`src/rtl/ping_pong_if.sv`:
```
// Handshake and buffer-control bundle between the ping-pong controller and
// its producer, consumer and the two-bank buffer.
interface ping_pong_if #(
    parameter int ADDR_WIDTH = 3
);
    logic                  start;
    logic                  in_valid;
    logic                  in_ready;
    logic                  wr_en;
    logic                  wr_bank;
    logic [ADDR_WIDTH-1:0] wr_addr;
    logic                  rd_req;
    logic                  rd_en;
    logic                  rd_bank;
    logic [ADDR_WIDTH-1:0] rd_addr;
    logic                  out_valid;
    logic [1:0]            bank_full;
    logic                  busy;
    logic                  done;

    modport master (
        input  start, in_valid, rd_req,
        output in_ready, wr_en, wr_bank, wr_addr,
        output rd_en, rd_bank, rd_addr, out_valid, bank_full, busy, done
    );

    modport slave (
        output start, in_valid, rd_req,
        input  in_ready, wr_en, wr_bank, wr_addr,
        input  rd_en, rd_bank, rd_addr, out_valid, bank_full, busy, done
    );
endinterface

```
`src/rtl/ping_pong_ctrl.sv`:
```
// Double-buffer (ping-pong) controller: the producer fills one bank while the
// consumer drains the other, for NUM_TILES tiles of DEPTH words per job.
module ping_pong_ctrl #(
    parameter int DEPTH      = 8,
    parameter int ADDR_WIDTH = $clog2(DEPTH),
    parameter int NUM_TILES  = 16
) (
    input  logic        clk,
    input  logic        rst_n,
    ping_pong_if.master bus
);
    localparam int                    TILE_W    = $clog2(NUM_TILES + 1);
    localparam logic [ADDR_WIDTH-1:0] LAST_ADDR = ADDR_WIDTH'(DEPTH - 1);
    localparam logic [TILE_W-1:0]     TILES     = TILE_W'(NUM_TILES);

    typedef enum logic [1:0] {
        IDLE = 2'd0,
        RUN  = 2'd1,
        DONE = 2'd2
    } state_t;

    state_t                state, state_nxt;
    logic [ADDR_WIDTH-1:0] wcnt, rcnt;
    logic [TILE_W-1:0]     wr_tiles, rd_tiles;
    logic                  wb, rb;
    logic [1:0]            bank_full;
    logic                  vld_p1;

    logic                  run;
    logic                  in_ready_c;
    logic                  wr_hs, rd_hs;
    logic                  wr_last, rd_last;
    logic [1:0]            full_set, full_clr;

    assign run = (state == RUN);

    always_comb begin
        state_nxt = state;
        case (state)
            IDLE:    if (bus.start) state_nxt = RUN;
            RUN:     if (rd_tiles == TILES) state_nxt = DONE;
            DONE:    state_nxt = IDLE;
            default: state_nxt = IDLE;
        endcase
    end

    // Bank flags only change at the edge, so a bank drained this cycle is
    // not offered to the producer until the next one.
    always_comb begin
        in_ready_c = run && !bank_full[wb] && (wr_tiles < TILES);
        wr_hs      = bus.in_valid && in_ready_c;
        rd_hs      = run && bus.rd_req && bank_full[rb];
        wr_last    = wr_hs && (wcnt == LAST_ADDR);
        rd_last    = rd_hs && (rcnt == LAST_ADDR);
        full_set   = {wb, ~wb} & {2{wr_last}};
        full_clr   = {rb, ~rb} & {2{rd_last}};
    end

    always_ff @(posedge clk or negedge rst_n) begin
        if (!rst_n) state <= IDLE;
        else        state <= state_nxt;
    end

    always_ff @(posedge clk or negedge rst_n) begin
        if (!rst_n) begin
            wcnt      <= '0;
            rcnt      <= '0;
            wr_tiles  <= '0;
            rd_tiles  <= '0;
            wb        <= 1'b0;
            rb        <= 1'b0;
            bank_full <= 2'b00;
        end else if (state == IDLE && bus.start) begin
            wcnt      <= '0;
            rcnt      <= '0;
            wr_tiles  <= '0;
            rd_tiles  <= '0;
            wb        <= 1'b0;
            rb        <= 1'b0;
            bank_full <= 2'b00;
        end else begin
            if (wr_hs) begin
                wcnt <= wr_last ? '0 : wcnt + 1'b1;
                if (wr_last) begin
                    wb       <= ~wb;
                    wr_tiles <= wr_tiles + 1'b1;
                end
            end
            if (rd_hs) begin
                rcnt <= rd_last ? '0 : rcnt + 1'b1;
                if (rd_last) begin
                    rb       <= ~rb;
                    rd_tiles <= rd_tiles + 1'b1;
                end
            end
            bank_full <= (bank_full | full_set) & ~full_clr;
        end
    end

    // p0 -> p1: buffer read data appears one cycle after the read strobe
    always_ff @(posedge clk or negedge rst_n) begin
        if (!rst_n) vld_p1 <= 1'b0;
        else        vld_p1 <= rd_hs;
    end

    assign bus.in_ready  = in_ready_c;
    assign bus.wr_en     = wr_hs;
    assign bus.wr_bank   = run & wb;
    assign bus.wr_addr   = run ? wcnt : '0;
    assign bus.rd_en     = rd_hs;
    assign bus.rd_bank   = run & rb;
    assign bus.rd_addr   = run ? rcnt : '0;
    assign bus.out_valid = vld_p1;
    assign bus.bank_full = bank_full;
    assign bus.busy      = run;
    assign bus.done      = (state == DONE);
endmodule

```
`src/flat_wrapper.sv`:
```
// flat-port wrapper written by rule: the top's interface ports become plain ports
module ping_pong_ctrl_flat 
#(
    parameter int DEPTH      = 8,
    parameter int ADDR_WIDTH = $clog2(DEPTH),
    parameter int NUM_TILES  = 16
)
  (clk, rst_n, bus_start, bus_in_valid, bus_rd_req, bus_in_ready, bus_wr_en, bus_wr_bank, bus_wr_addr, bus_rd_en, bus_rd_bank, bus_rd_addr, bus_out_valid, bus_bank_full, bus_busy, bus_done);
  ping_pong_if #(.ADDR_WIDTH(ADDR_WIDTH)) bus_i ();
  input  logic clk;
  input  logic rst_n;
  input wire logic [$bits(bus_i.start)-1:0] bus_start;
  input wire logic [$bits(bus_i.in_valid)-1:0] bus_in_valid;
  input wire logic [$bits(bus_i.rd_req)-1:0] bus_rd_req;
  output wire logic [$bits(bus_i.in_ready)-1:0] bus_in_ready;
  output wire logic [$bits(bus_i.wr_en)-1:0] bus_wr_en;
  output wire logic [$bits(bus_i.wr_bank)-1:0] bus_wr_bank;
  output wire logic [$bits(bus_i.wr_addr)-1:0] bus_wr_addr;
  output wire logic [$bits(bus_i.rd_en)-1:0] bus_rd_en;
  output wire logic [$bits(bus_i.rd_bank)-1:0] bus_rd_bank;
  output wire logic [$bits(bus_i.rd_addr)-1:0] bus_rd_addr;
  output wire logic [$bits(bus_i.out_valid)-1:0] bus_out_valid;
  output wire logic [$bits(bus_i.bank_full)-1:0] bus_bank_full;
  output wire logic [$bits(bus_i.busy)-1:0] bus_busy;
  output wire logic [$bits(bus_i.done)-1:0] bus_done;
  assign bus_i.start = bus_start;
  assign bus_i.in_valid = bus_in_valid;
  assign bus_i.rd_req = bus_rd_req;
  assign bus_in_ready = bus_i.in_ready;
  assign bus_wr_en = bus_i.wr_en;
  assign bus_wr_bank = bus_i.wr_bank;
  assign bus_wr_addr = bus_i.wr_addr;
  assign bus_rd_en = bus_i.rd_en;
  assign bus_rd_bank = bus_i.rd_bank;
  assign bus_rd_addr = bus_i.rd_addr;
  assign bus_out_valid = bus_i.out_valid;
  assign bus_bank_full = bus_i.bank_full;
  assign bus_busy = bus_i.busy;
  assign bus_done = bus_i.done;
  ping_pong_ctrl #(.DEPTH(DEPTH), .ADDR_WIDTH(ADDR_WIDTH), .NUM_TILES(NUM_TILES)) u_core (.clk(clk), .rst_n(rst_n), .bus(bus_i));
endmodule
```
`config.mk`:
```
export PLATFORM = ihp-sg13g2
export DESIGN_NAME = ping_pong_ctrl_flat
export DESIGN_NICKNAME = d
export VERILOG_FILES = /design/src/rtl/ping_pong_if.sv /design/src/rtl/ping_pong_ctrl.sv /design/src/flat_wrapper.sv
export SDC_FILE = /design/constraint.sdc
export NUM_CORES = 1
export LEC_CHECK = 0
export BUFFER_PORTS_ARGS = -buffer_cell sg13g2_buf_4
export CAP_MARGIN = 20
export CELL_PAD_IN_SITES_DETAIL_PLACEMENT = 2
export CELL_PAD_IN_SITES_GLOBAL_PLACEMENT = 2
export CORE_MARGIN = 30
export CORE_UTILIZATION = 40
export CTS_CLUSTER_SIZE = 5
export DETAILED_ROUTE_END_ITERATION = 8
export PLACE_DENSITY = 0.89
export SLEW_MARGIN = 10
export SYNTH_ARGS = -nofsm -noshare
export SYNTH_HDL_FRONTEND = slang
export SYNTH_SLANG_ARGS = --single-unit
```
`constraint.sdc`:
```
create_clock -name clk -period 2.45 [get_ports clk]
set_input_delay 0 -clock clk [delete_from_list [all_inputs] [get_ports clk]]
set_output_delay 0 -clock clk [all_outputs]
set_load 0.1 [all_outputs]
```
==> results of run 1 <==
-- cells by family after synthesis --
family / share of synthesized area, %
compound gates: 8.78
xor+xnor: 4.09
buf+inv: 4.26
flops: 52.9
mux: 1.79
simple gates: 28.1
-- cell type report --
cell class,count,area [um2]
repair buffers,30,372
flip-flops and latches,23,1130
clock inverters,1,5.44
inverters,10,54.4
fillers,336,2660
multi-input cells,87,911
clock buffers,5,72.6
-- routing by layer --
layer   up-vias  share of wire (%)
Metal4        0               0.20
Metal2      481                 56
Metal3        2                 43
Metal1      518                  -
Metal5        -                  0
-- metrics by stage --
step | setup WS (ps) | instances | utilization (%) | hold WS (ps)
finish | 1050 | 156 | 48.8 | 1.78
global route | 932 | 156 | 48.8 | 0.103
CTS | 1040 | 156 | 48.8 | 2.07
detailed placement | 1140 | 149 | 47.0 | 196
global placement | 1240 | 149 | 47.0 | 193
floorplan | 270 | 124 | - | 97.0
-- where the power goes --
part	internal [mW]	total (mW)	switching, mW
logic	0.153	0.520	0.368
clock network	0.0765	0.159	0.0825
registers	0.617	0.669	0.0524
total	0.846	1.35	0.503
-- placed cells by master (no fill, tap or decap) --
| cell type | instances |
|---|---|
| sg13g2_buf_4 | 25 |
| sg13g2_dfrbpq_1 | 23 |
| sg13g2_inv_1 | 11 |
| sg13g2_nor2_1 | 11 |
| sg13g2_a21oi_1 | 9 |
| sg13g2_buf_1 | 9 |
| sg13g2_and2_1 | 8 |
| sg13g2_nor3_1 | 8 |
| sg13g2_nand4_1 | 6 |
| sg13g2_o21ai_1 | 6 |
| sg13g2_nand3b_1 | 5 |
| sg13g2_xnor2_1 | 5 |
| sg13g2_nand3_1 | 4 |
| sg13g2_a21o_1 | 4 |
| sg13g2_nand2b_1 | 3 |
| sg13g2_and3_1 | 3 |
| sg13g2_nor4_1 | 3 |
| sg13g2_nand2_1 | 2 |
| sg13g2_and4_1 | 2 |
| sg13g2_mux2_2 | 1 |
| sg13g2_mux2_1 | 1 |
| sg13g2_nor4_2 | 1 |
| sg13g2_nor2b_1 | 1 |
| sg13g2_or3_1 | 1 |
| sg13g2_or4_1 | 1 |
| sg13g2_xor2_1 | 1 |
| sg13g2_or2_1 | 1 |
| sg13g2_dlygate4sd3_1 | 1 |
-- critical path, stage by stage (launching register included) --
cell and delay, ps:
sg13g2_dfrbpq_1 190, sg13g2_nand2b_1 170, sg13g2_buf_1 170, sg13g2_inv_1 120, sg13g2_buf_1 140, sg13g2_buf_1 140, sg13g2_and2_1 110, sg13g2_buf_4 160
-- flip-flops by register name, summed over array words and instances, names as in the netlist --
name / count
u_core.wr_tiles: 5
u_core.bus.bank_full: 2
u_core.wcnt: 3
u_core.state: 2
u_core.rd_tiles: 5
u_core.wb: 1
u_core.rb: 1
u_core.bus.out_valid: 1
u_core.rcnt: 3
-- path summary, 6_finish.rpt --
check / cells past startpoint / startpoint / slack [ps] / endpoint
max in group asynchronous: 4 / rst_n / 1570 / u_core.bus.out_valid
min in group asynchronous: 2 / rst_n / 370 / u_core.bus.bank_full[0]
setup / recovery: 7 / u_core.state[1] / 1050 / bus_wr_addr[1]
hold reg to reg: 2 / u_core.wr_tiles[4] / 320 / u_core.wr_tiles[4]
hold / removal: 2 / bus_rd_req / 2 / u_core.bus.out_valid
setup reg to reg: 6 / u_core.state[1] / 1120 / u_core.wr_tiles[4]
-- what timing repair did --
action,in CTS,in global routing
hold buffers,1,0
hold endpoints to repair,3,0
setup buffers,0,0
==> reports/qor_table.md, run 1 <==
| Quantity | This run |
|:---|:---|
| RePlAce Congestion | 0.493 |
| Maximum VDD drop | 2.81 mV |
| Library cell with the largest summed area after synthesis | sg13g2_dfrbpq_1 |
| Crit-path max FO | 7 |
| Router iterations before antenna repair | 4 |
| Wire length of the first global-routing pass | 7460 um |
| Post-Route Skew | 4.84 ps |
| Proportion of layout cells with a drive suffix above 1 | 17.3% |
| Cell area after layout | 2540 um2 |
| Max Clk Rate | 715 MHz |
| Antenna fix cells | 0 |
| Total GRT Usage | 3.75% |
| Pins over their fanout limit | 0 |
| Most repeated cell in the gate-level netlist after synthesis | sg13g2_dfrbpq_1 |
| I/O Buffers | 20 |
| DRC violation count after routing | 0 |
| Total overflow reported by the global router | 0 |
| Core area | 5210 um2 |
| Flops & latches, synth | 23 |
| Metal3 wire len | 1990 um |
| Area after detailed placement | 2450 um2 |
| Max H-tree Level | 2 |
| Number of hold violations in the final report | 0 |
| Number of tap instances | 0 |
| Final-report max-slew violation count | 0 |
| Number of violations of the max-capacitance limit | 0 |
| WL Metal4 | 9 um |
| Metal4 track demand over resource in global routing | 0% |
| Clock Sinks | 23 |
| Cell types occupying the most area after synthesis | sg13g2_dfrbpq_1, sg13g2_a21oi_1, sg13g2_nor2_1 |
| Data required time at the worst endpoint | 2450 ps |
| Floorplan die width | 133 um |
| Drt first-iter violations | 28 |
| P_leak | 176 nW |
| Power density cells | 531 nW/um2 |
| Final nets | 162 |
| Clock buffer count from CTS | 5 |
| Cell area after synthesis | 2130 um2 |
| Area Overhead vs Synth | 19.4% |
| TNS Setup | 0 ps |
| Post-synthesis area per instance | 17.2 um2 |
| Max Buffers Root-to-Sink | 2 |
| Time the worst path needs with I/O delays and setup | 1400 ps |
| Result of the run | finished clean |
| GR Util Metal2 | 9.77% |
| Vias after detailed routing | 1001 |
| Yosys warns | 1 |
| Pin count of the biggest net entering global routing | 9 |
| Area enclosed by the die boundary | 17700 um2 |
| Final critical-path share of the clock period | 57.1% |
| Metal3 Resource Use GR | 5.69% |
| Detailed-route wire length | 4590 um |
| Global routing's busiest layer | Metal2 |
| Antenna violations before repair | 0 |
| Avg WL per Cell | 29.4 um |
| Vias per inst | 6.42 |
| Clk pin slew, worst setup/hold paths | 50 ps |
| Number of top-level design ports | 21 |
| Worst min path class | input pin to register |
| Half-perimeter wire length of the detailed placement result | 3710 um |
| Count of mapped cells out of synthesis | 124 |
| Syn nets | 129 |
| Unrepaired setup endpoints after global routing | false |
| Main flop type after synthesis | sg13g2_dfrbpq_1 |
| Top cells by count, synth | sg13g2_dfrbpq_1, sg13g2_nor2_1, sg13g2_inv_1 |
| Buffer type at the clock tree root | sg13g2_buf_4 |
| Relative slew slack | 79.9% |
| Initial Utilization | 40.9% |
| Number of global-route vias before repair | 1131 |
| Number of nets with antenna violations after routing | 0 |
| Count of instances resized after the clock tree is built | 0 |
| Routed Metal2 length | 2590 um |
| Critical Setup Path Class | register to output port |
| Share of Yosys cell area claimed by the top area cell type | 52.9% |
| Critical Path Source Type | register |
| Fraction of the yosys area taken by sequential cells | 52.9% |
| Final Total Pwr | 1.35 mW |
| Skew-Pair Late Insertion Delay | 190 ps |
| Height of the die | 133 um |
| Worst Tran Pin Value | 503 ps |
| Critical path arrival | 1400 ps |
| Synth cell types | 27 |
| Critical path endpoint category | output port |
| Number of failing setup endpoints in the final timing report | 0 |
| TritonCTS clock tree | built |
| Number of cell rows | 19 |
(Power assumes the default switching activity.)
==> run 2, diff against run 1 <==
Settings changed: CORE_UTILIZATION 40 to 33, PLACE_DENSITY 0.89 to 0.78.
Clock period 2.45 ns to 1.15 ns, I/O delays scaled along.
==> run 2 against run 1 <==
Against the previous run: worst hold slack improved by 200 ps; flip-flop and latch count is the same; first-iteration DRC count is 71% higher; sequential share of layout area is 1.9 points lower; via count up 6.4%; core utilization down 6.6 points; clock skew up 2.3 ps; largest power group unchanged; highest routed layer is now Metal5.
==> reports/qor_table.md, run 2 (synthesized netlist as in run 1, its figures left out) <==
| Quantity | This run | vs previous |
|:---|:---|:---|
| WL Metal4 | 82 um | was 9 um |
| Number of tap instances | 0 | unchanged |
| Leading cell types in the layout, fill and taps excluded | sg13g2_buf_4, sg13g2_dfrbpq_1, sg13g2_buf_1 | was sg13g2_buf_4, sg13g2_dfrbpq_1, sg13g2_inv_1, sg13g2_nor2_1 |
| Final-report max-slew violation count | 0 | unchanged |
| Pins over their fanout limit | 0 | unchanged |
| Final critical-path share of the clock period | 93.1% |  |
| TritonCTS clock tree | built | unchanged |
| R2R Path End | u_core.wr_tiles[1] | was u_core.wr_tiles[4] |
| Clock buffer count from CTS | 5 | unchanged |
| Metal3 wire len | 2190 um | was 1990 um |
| Number of hold violations in the final report | 0 | unchanged |
| Crit-path max FO | 3 | was 7 |
| Library cell appearing most often on the critical path | sg13g2_buf_1 | unchanged |
| Multi-input combinational cell area | 924 um2 | was 911 um2 |
| Number of nets with antenna violations after routing | 0 | unchanged |
| Max Clk Rate | 934 MHz |  |
| Unrepaired setup endpoints after global routing | false | unchanged |
| Worst min path class | input pin to register | unchanged |
| Pin count of the biggest net entering global routing | 9 | unchanged |
| Half-perimeter wire length of the detailed placement result | 3980 um | was 3710 um |
| Slowest stage cell, crit path | sg13g2_dfrbpq_1 | unchanged |
| Number of top-level design ports | 21 | unchanged |
| Worst stage delay on the critical path | 210 ps | was 190 ps |
| Relative slew slack | 91.2% | was 79.9% |
| Detailed-route wire length | 4950 um | was 4590 um |
| Number of violations of the max-capacitance limit | 0 | unchanged |
| Number of cells in the design after placement | 156 | was 149 |
| Critical Setup Path Class | register to register | was register to output port |
| Core area | 6330 um2 | was 5210 um2 |
| Number of cells traversed by the worst register-to-register path | 6 | unchanged |
| Dominant delay contributor by cell family on the critical path | simple AND/OR/NAND/NOR gates | was buffers and inverters |
| Number of cell rows | 21 | was 19 |
| Power density cells | 1110 nW/um2 | was 531 nW/um2 |
| Area Overhead vs Synth | 25.6% | was 19.4% |
| Result of the run | finished clean | unchanged |
| Avg WL per Cell | 29.6 um | was 29.4 um |
| Final nets | 171 | was 162 |
| Maximum VDD drop | 7.21 mV | was 2.81 mV |
| Antenna violations before repair | 0 | unchanged |
| Critical Path Source Type | register | unchanged |
| Register area | 1130 um2 | about the same |
| Antenna fix cells | 0 | unchanged |
| Wire length of the first global-routing pass | 7880 um | was 7460 um |
| Floorplan die width | 140 um | was 133 um |
| Worst Tran Pin Value | 222 ps | was 503 ps |
| Min-Delay Endpoint | u_core.rcnt[0] | was u_core.bus.out_valid |
| I/O Buffers | 20 | unchanged |
| Worst hold slack across all endpoints | 201 ps | was 1.78 ps |
| Number of global-route vias before repair | 1180 | was 1131 |
| Number of failing setup endpoints in the final timing report | 0 | unchanged |
| FF-to-FF Start | u_core.wcnt[2] | was u_core.state[1] |
| Routed Metal2 length | 2670 um | was 2590 um |
| Hold Startpoint | bus_start | was bus_rd_req |
| Worst hold path depth | 5 | was 2 |
| Registers with the most flip-flops | u_core.rd_tiles x5, u_core.wr_tiles x5 | unchanged |
| Initial Utilization | 33.6% | was 40.9% |
| Critical path endpoint category | register | was output port |
| Total overflow reported by the global router | 0 | unchanged |
| Skew-Pair Late Insertion Delay | 200 ps | was 190 ps |
| Data required time at the worst endpoint | 1220 ps | was 2450 ps |
| Uppermost layer routed | Metal5 | was Metal4 |
| Worst R2R Setup Slack | 80 ps | was 1120 ps |
| Drt first-iter violations | 48 | was 28 |
| Router iterations before antenna repair | 4 | unchanged |
| Number of fillers in the final layout | 419 | was 336 |
| DRC violation count after routing | 0 | unchanged |
| Time the worst path needs with I/O delays and setup | 1070 ps |  |
| RePlAce Congestion | 0.515 | was 0.493 |
| Max H-tree Level | 2 | unchanged |
| Vias after detailed routing | 1065 | was 1001 |
| Total GRT Usage | 3.59% | was 3.75% |
| Proportion of layout cells with a drive suffix above 1 | 22.8% | was 17.3% |
| Area enclosed by the die boundary | 19700 um2 | was 17700 um2 |
| P_leak | 240 nW | was 176 nW |
| Critical path arrival | 1140 ps | was 1400 ps |
| Post-Route Skew | 7.14 ps | was 4.84 ps |
| TNS Setup | 0 ps | unchanged |
| Critical path cell sequence | nand3_1, buf_1, buf_1, or4_1, o21ai_1, a21oi_1 | was nand2b_1, buf_1, inv_1, buf_1, buf_1, and2_1, buf_4 |
| Post-layout instance count excluding filler cells | 167 | was 156 |
| Clock Sinks | 23 | unchanged |
| Critical path buffers and inverters | 2 | was 5 |
| Vias per inst | 6.38 | was 6.42 |
| Buffer type at the clock tree root | sg13g2_buf_4 | unchanged |
| Max Buffers Root-to-Sink | 2 | unchanged |
| Height of the die | 140 um | was 133 um |
| Clk pin slew, worst setup/hold paths | 50 ps | about the same |
| Leading cell type in the layout, fill and taps excluded | sg13g2_buf_4 | unchanged |
## run 2: changes by cell type in the layout (fill, tap and decap cells not counted), sizes merged
cell | previous run | this run
buf | 34 | 44
dlygate4sd3 | 1 | 2
## run 2: metal layers
layer / global-route usage, % / up-vias
Metal1: - / 542
Metal3: 5.66 / 23
Metal2: 9.07 / 498
Metal4: 0 / 2
Metal5: 0 / -
## run 2: area by class of cell
cell class	instances	share of cell area [%]
repair buffers	39	17.4
flip-flops and latches	23	42.4
clock inverters	1	0.204
clock buffers	7	3.26
inverters	10	2.10
multi-input cells	87	34.6
## run 2: timing repair
action,4_1_cts,5_1_grt
resized for setup,2,5
setup buffers,1,0
setup endpoints to repair,2,8
gates cloned,0,0
pin swaps,1,1
endpoints found under the hold margin,1,4
hold buffers,1,1
## run 2: worst max-delay path by stage
stage	startpoint	end	cells after the start
CTS	u_core.wcnt[0]	u_core.wr_tiles[4]	5
detailed placement	u_core.wcnt[0]	u_core.wr_tiles[4]	5
global placement	u_core.state[1]	u_core.wr_tiles[2]	5
global route	u_core.wb	u_core.wr_tiles[4]	5
finish	u_core.wcnt[2]	u_core.wr_tiles[1]	6
floorplan	u_core.bus.bank_full[1]	u_core.wr_tiles[3]	4
## run 2: power by group
| group | internal, mW | switching (mW) |
|---|---|---|
| Clock | 0.183 | 0.186 |
| Combinational | 0.352 | 0.802 |
| Sequential | 1.32 | 0.108 |
## run 2: through the flow
| stage | power (mW) | setup slack (ps) | utilization [%] | cell area (um2) |
|---|---|---|---|---|
| floorplan | 2.24 | -343 | - | 2160 |
| global placement | 2.56 | 81.4 | 39.8 | 2520 |
| detailed placement | 2.59 | 13.1 | 39.8 | 2520 |
| CTS | 2.98 | 12.1 | 41.8 | 2640 |
| global route | 3.09 | 6.07 | 42.3 | 2670 |
| finish | 2.96 | 79.8 | 42.3 | 2670 |
## run 2: worst min-delay path, cell delays in order
cell and delay [ps]:
sg13g2_buf_4 60, sg13g2_inv_1 40, sg13g2_nor3_1 70, sg13g2_buf_1 110
sg13g2_nor2_1 60
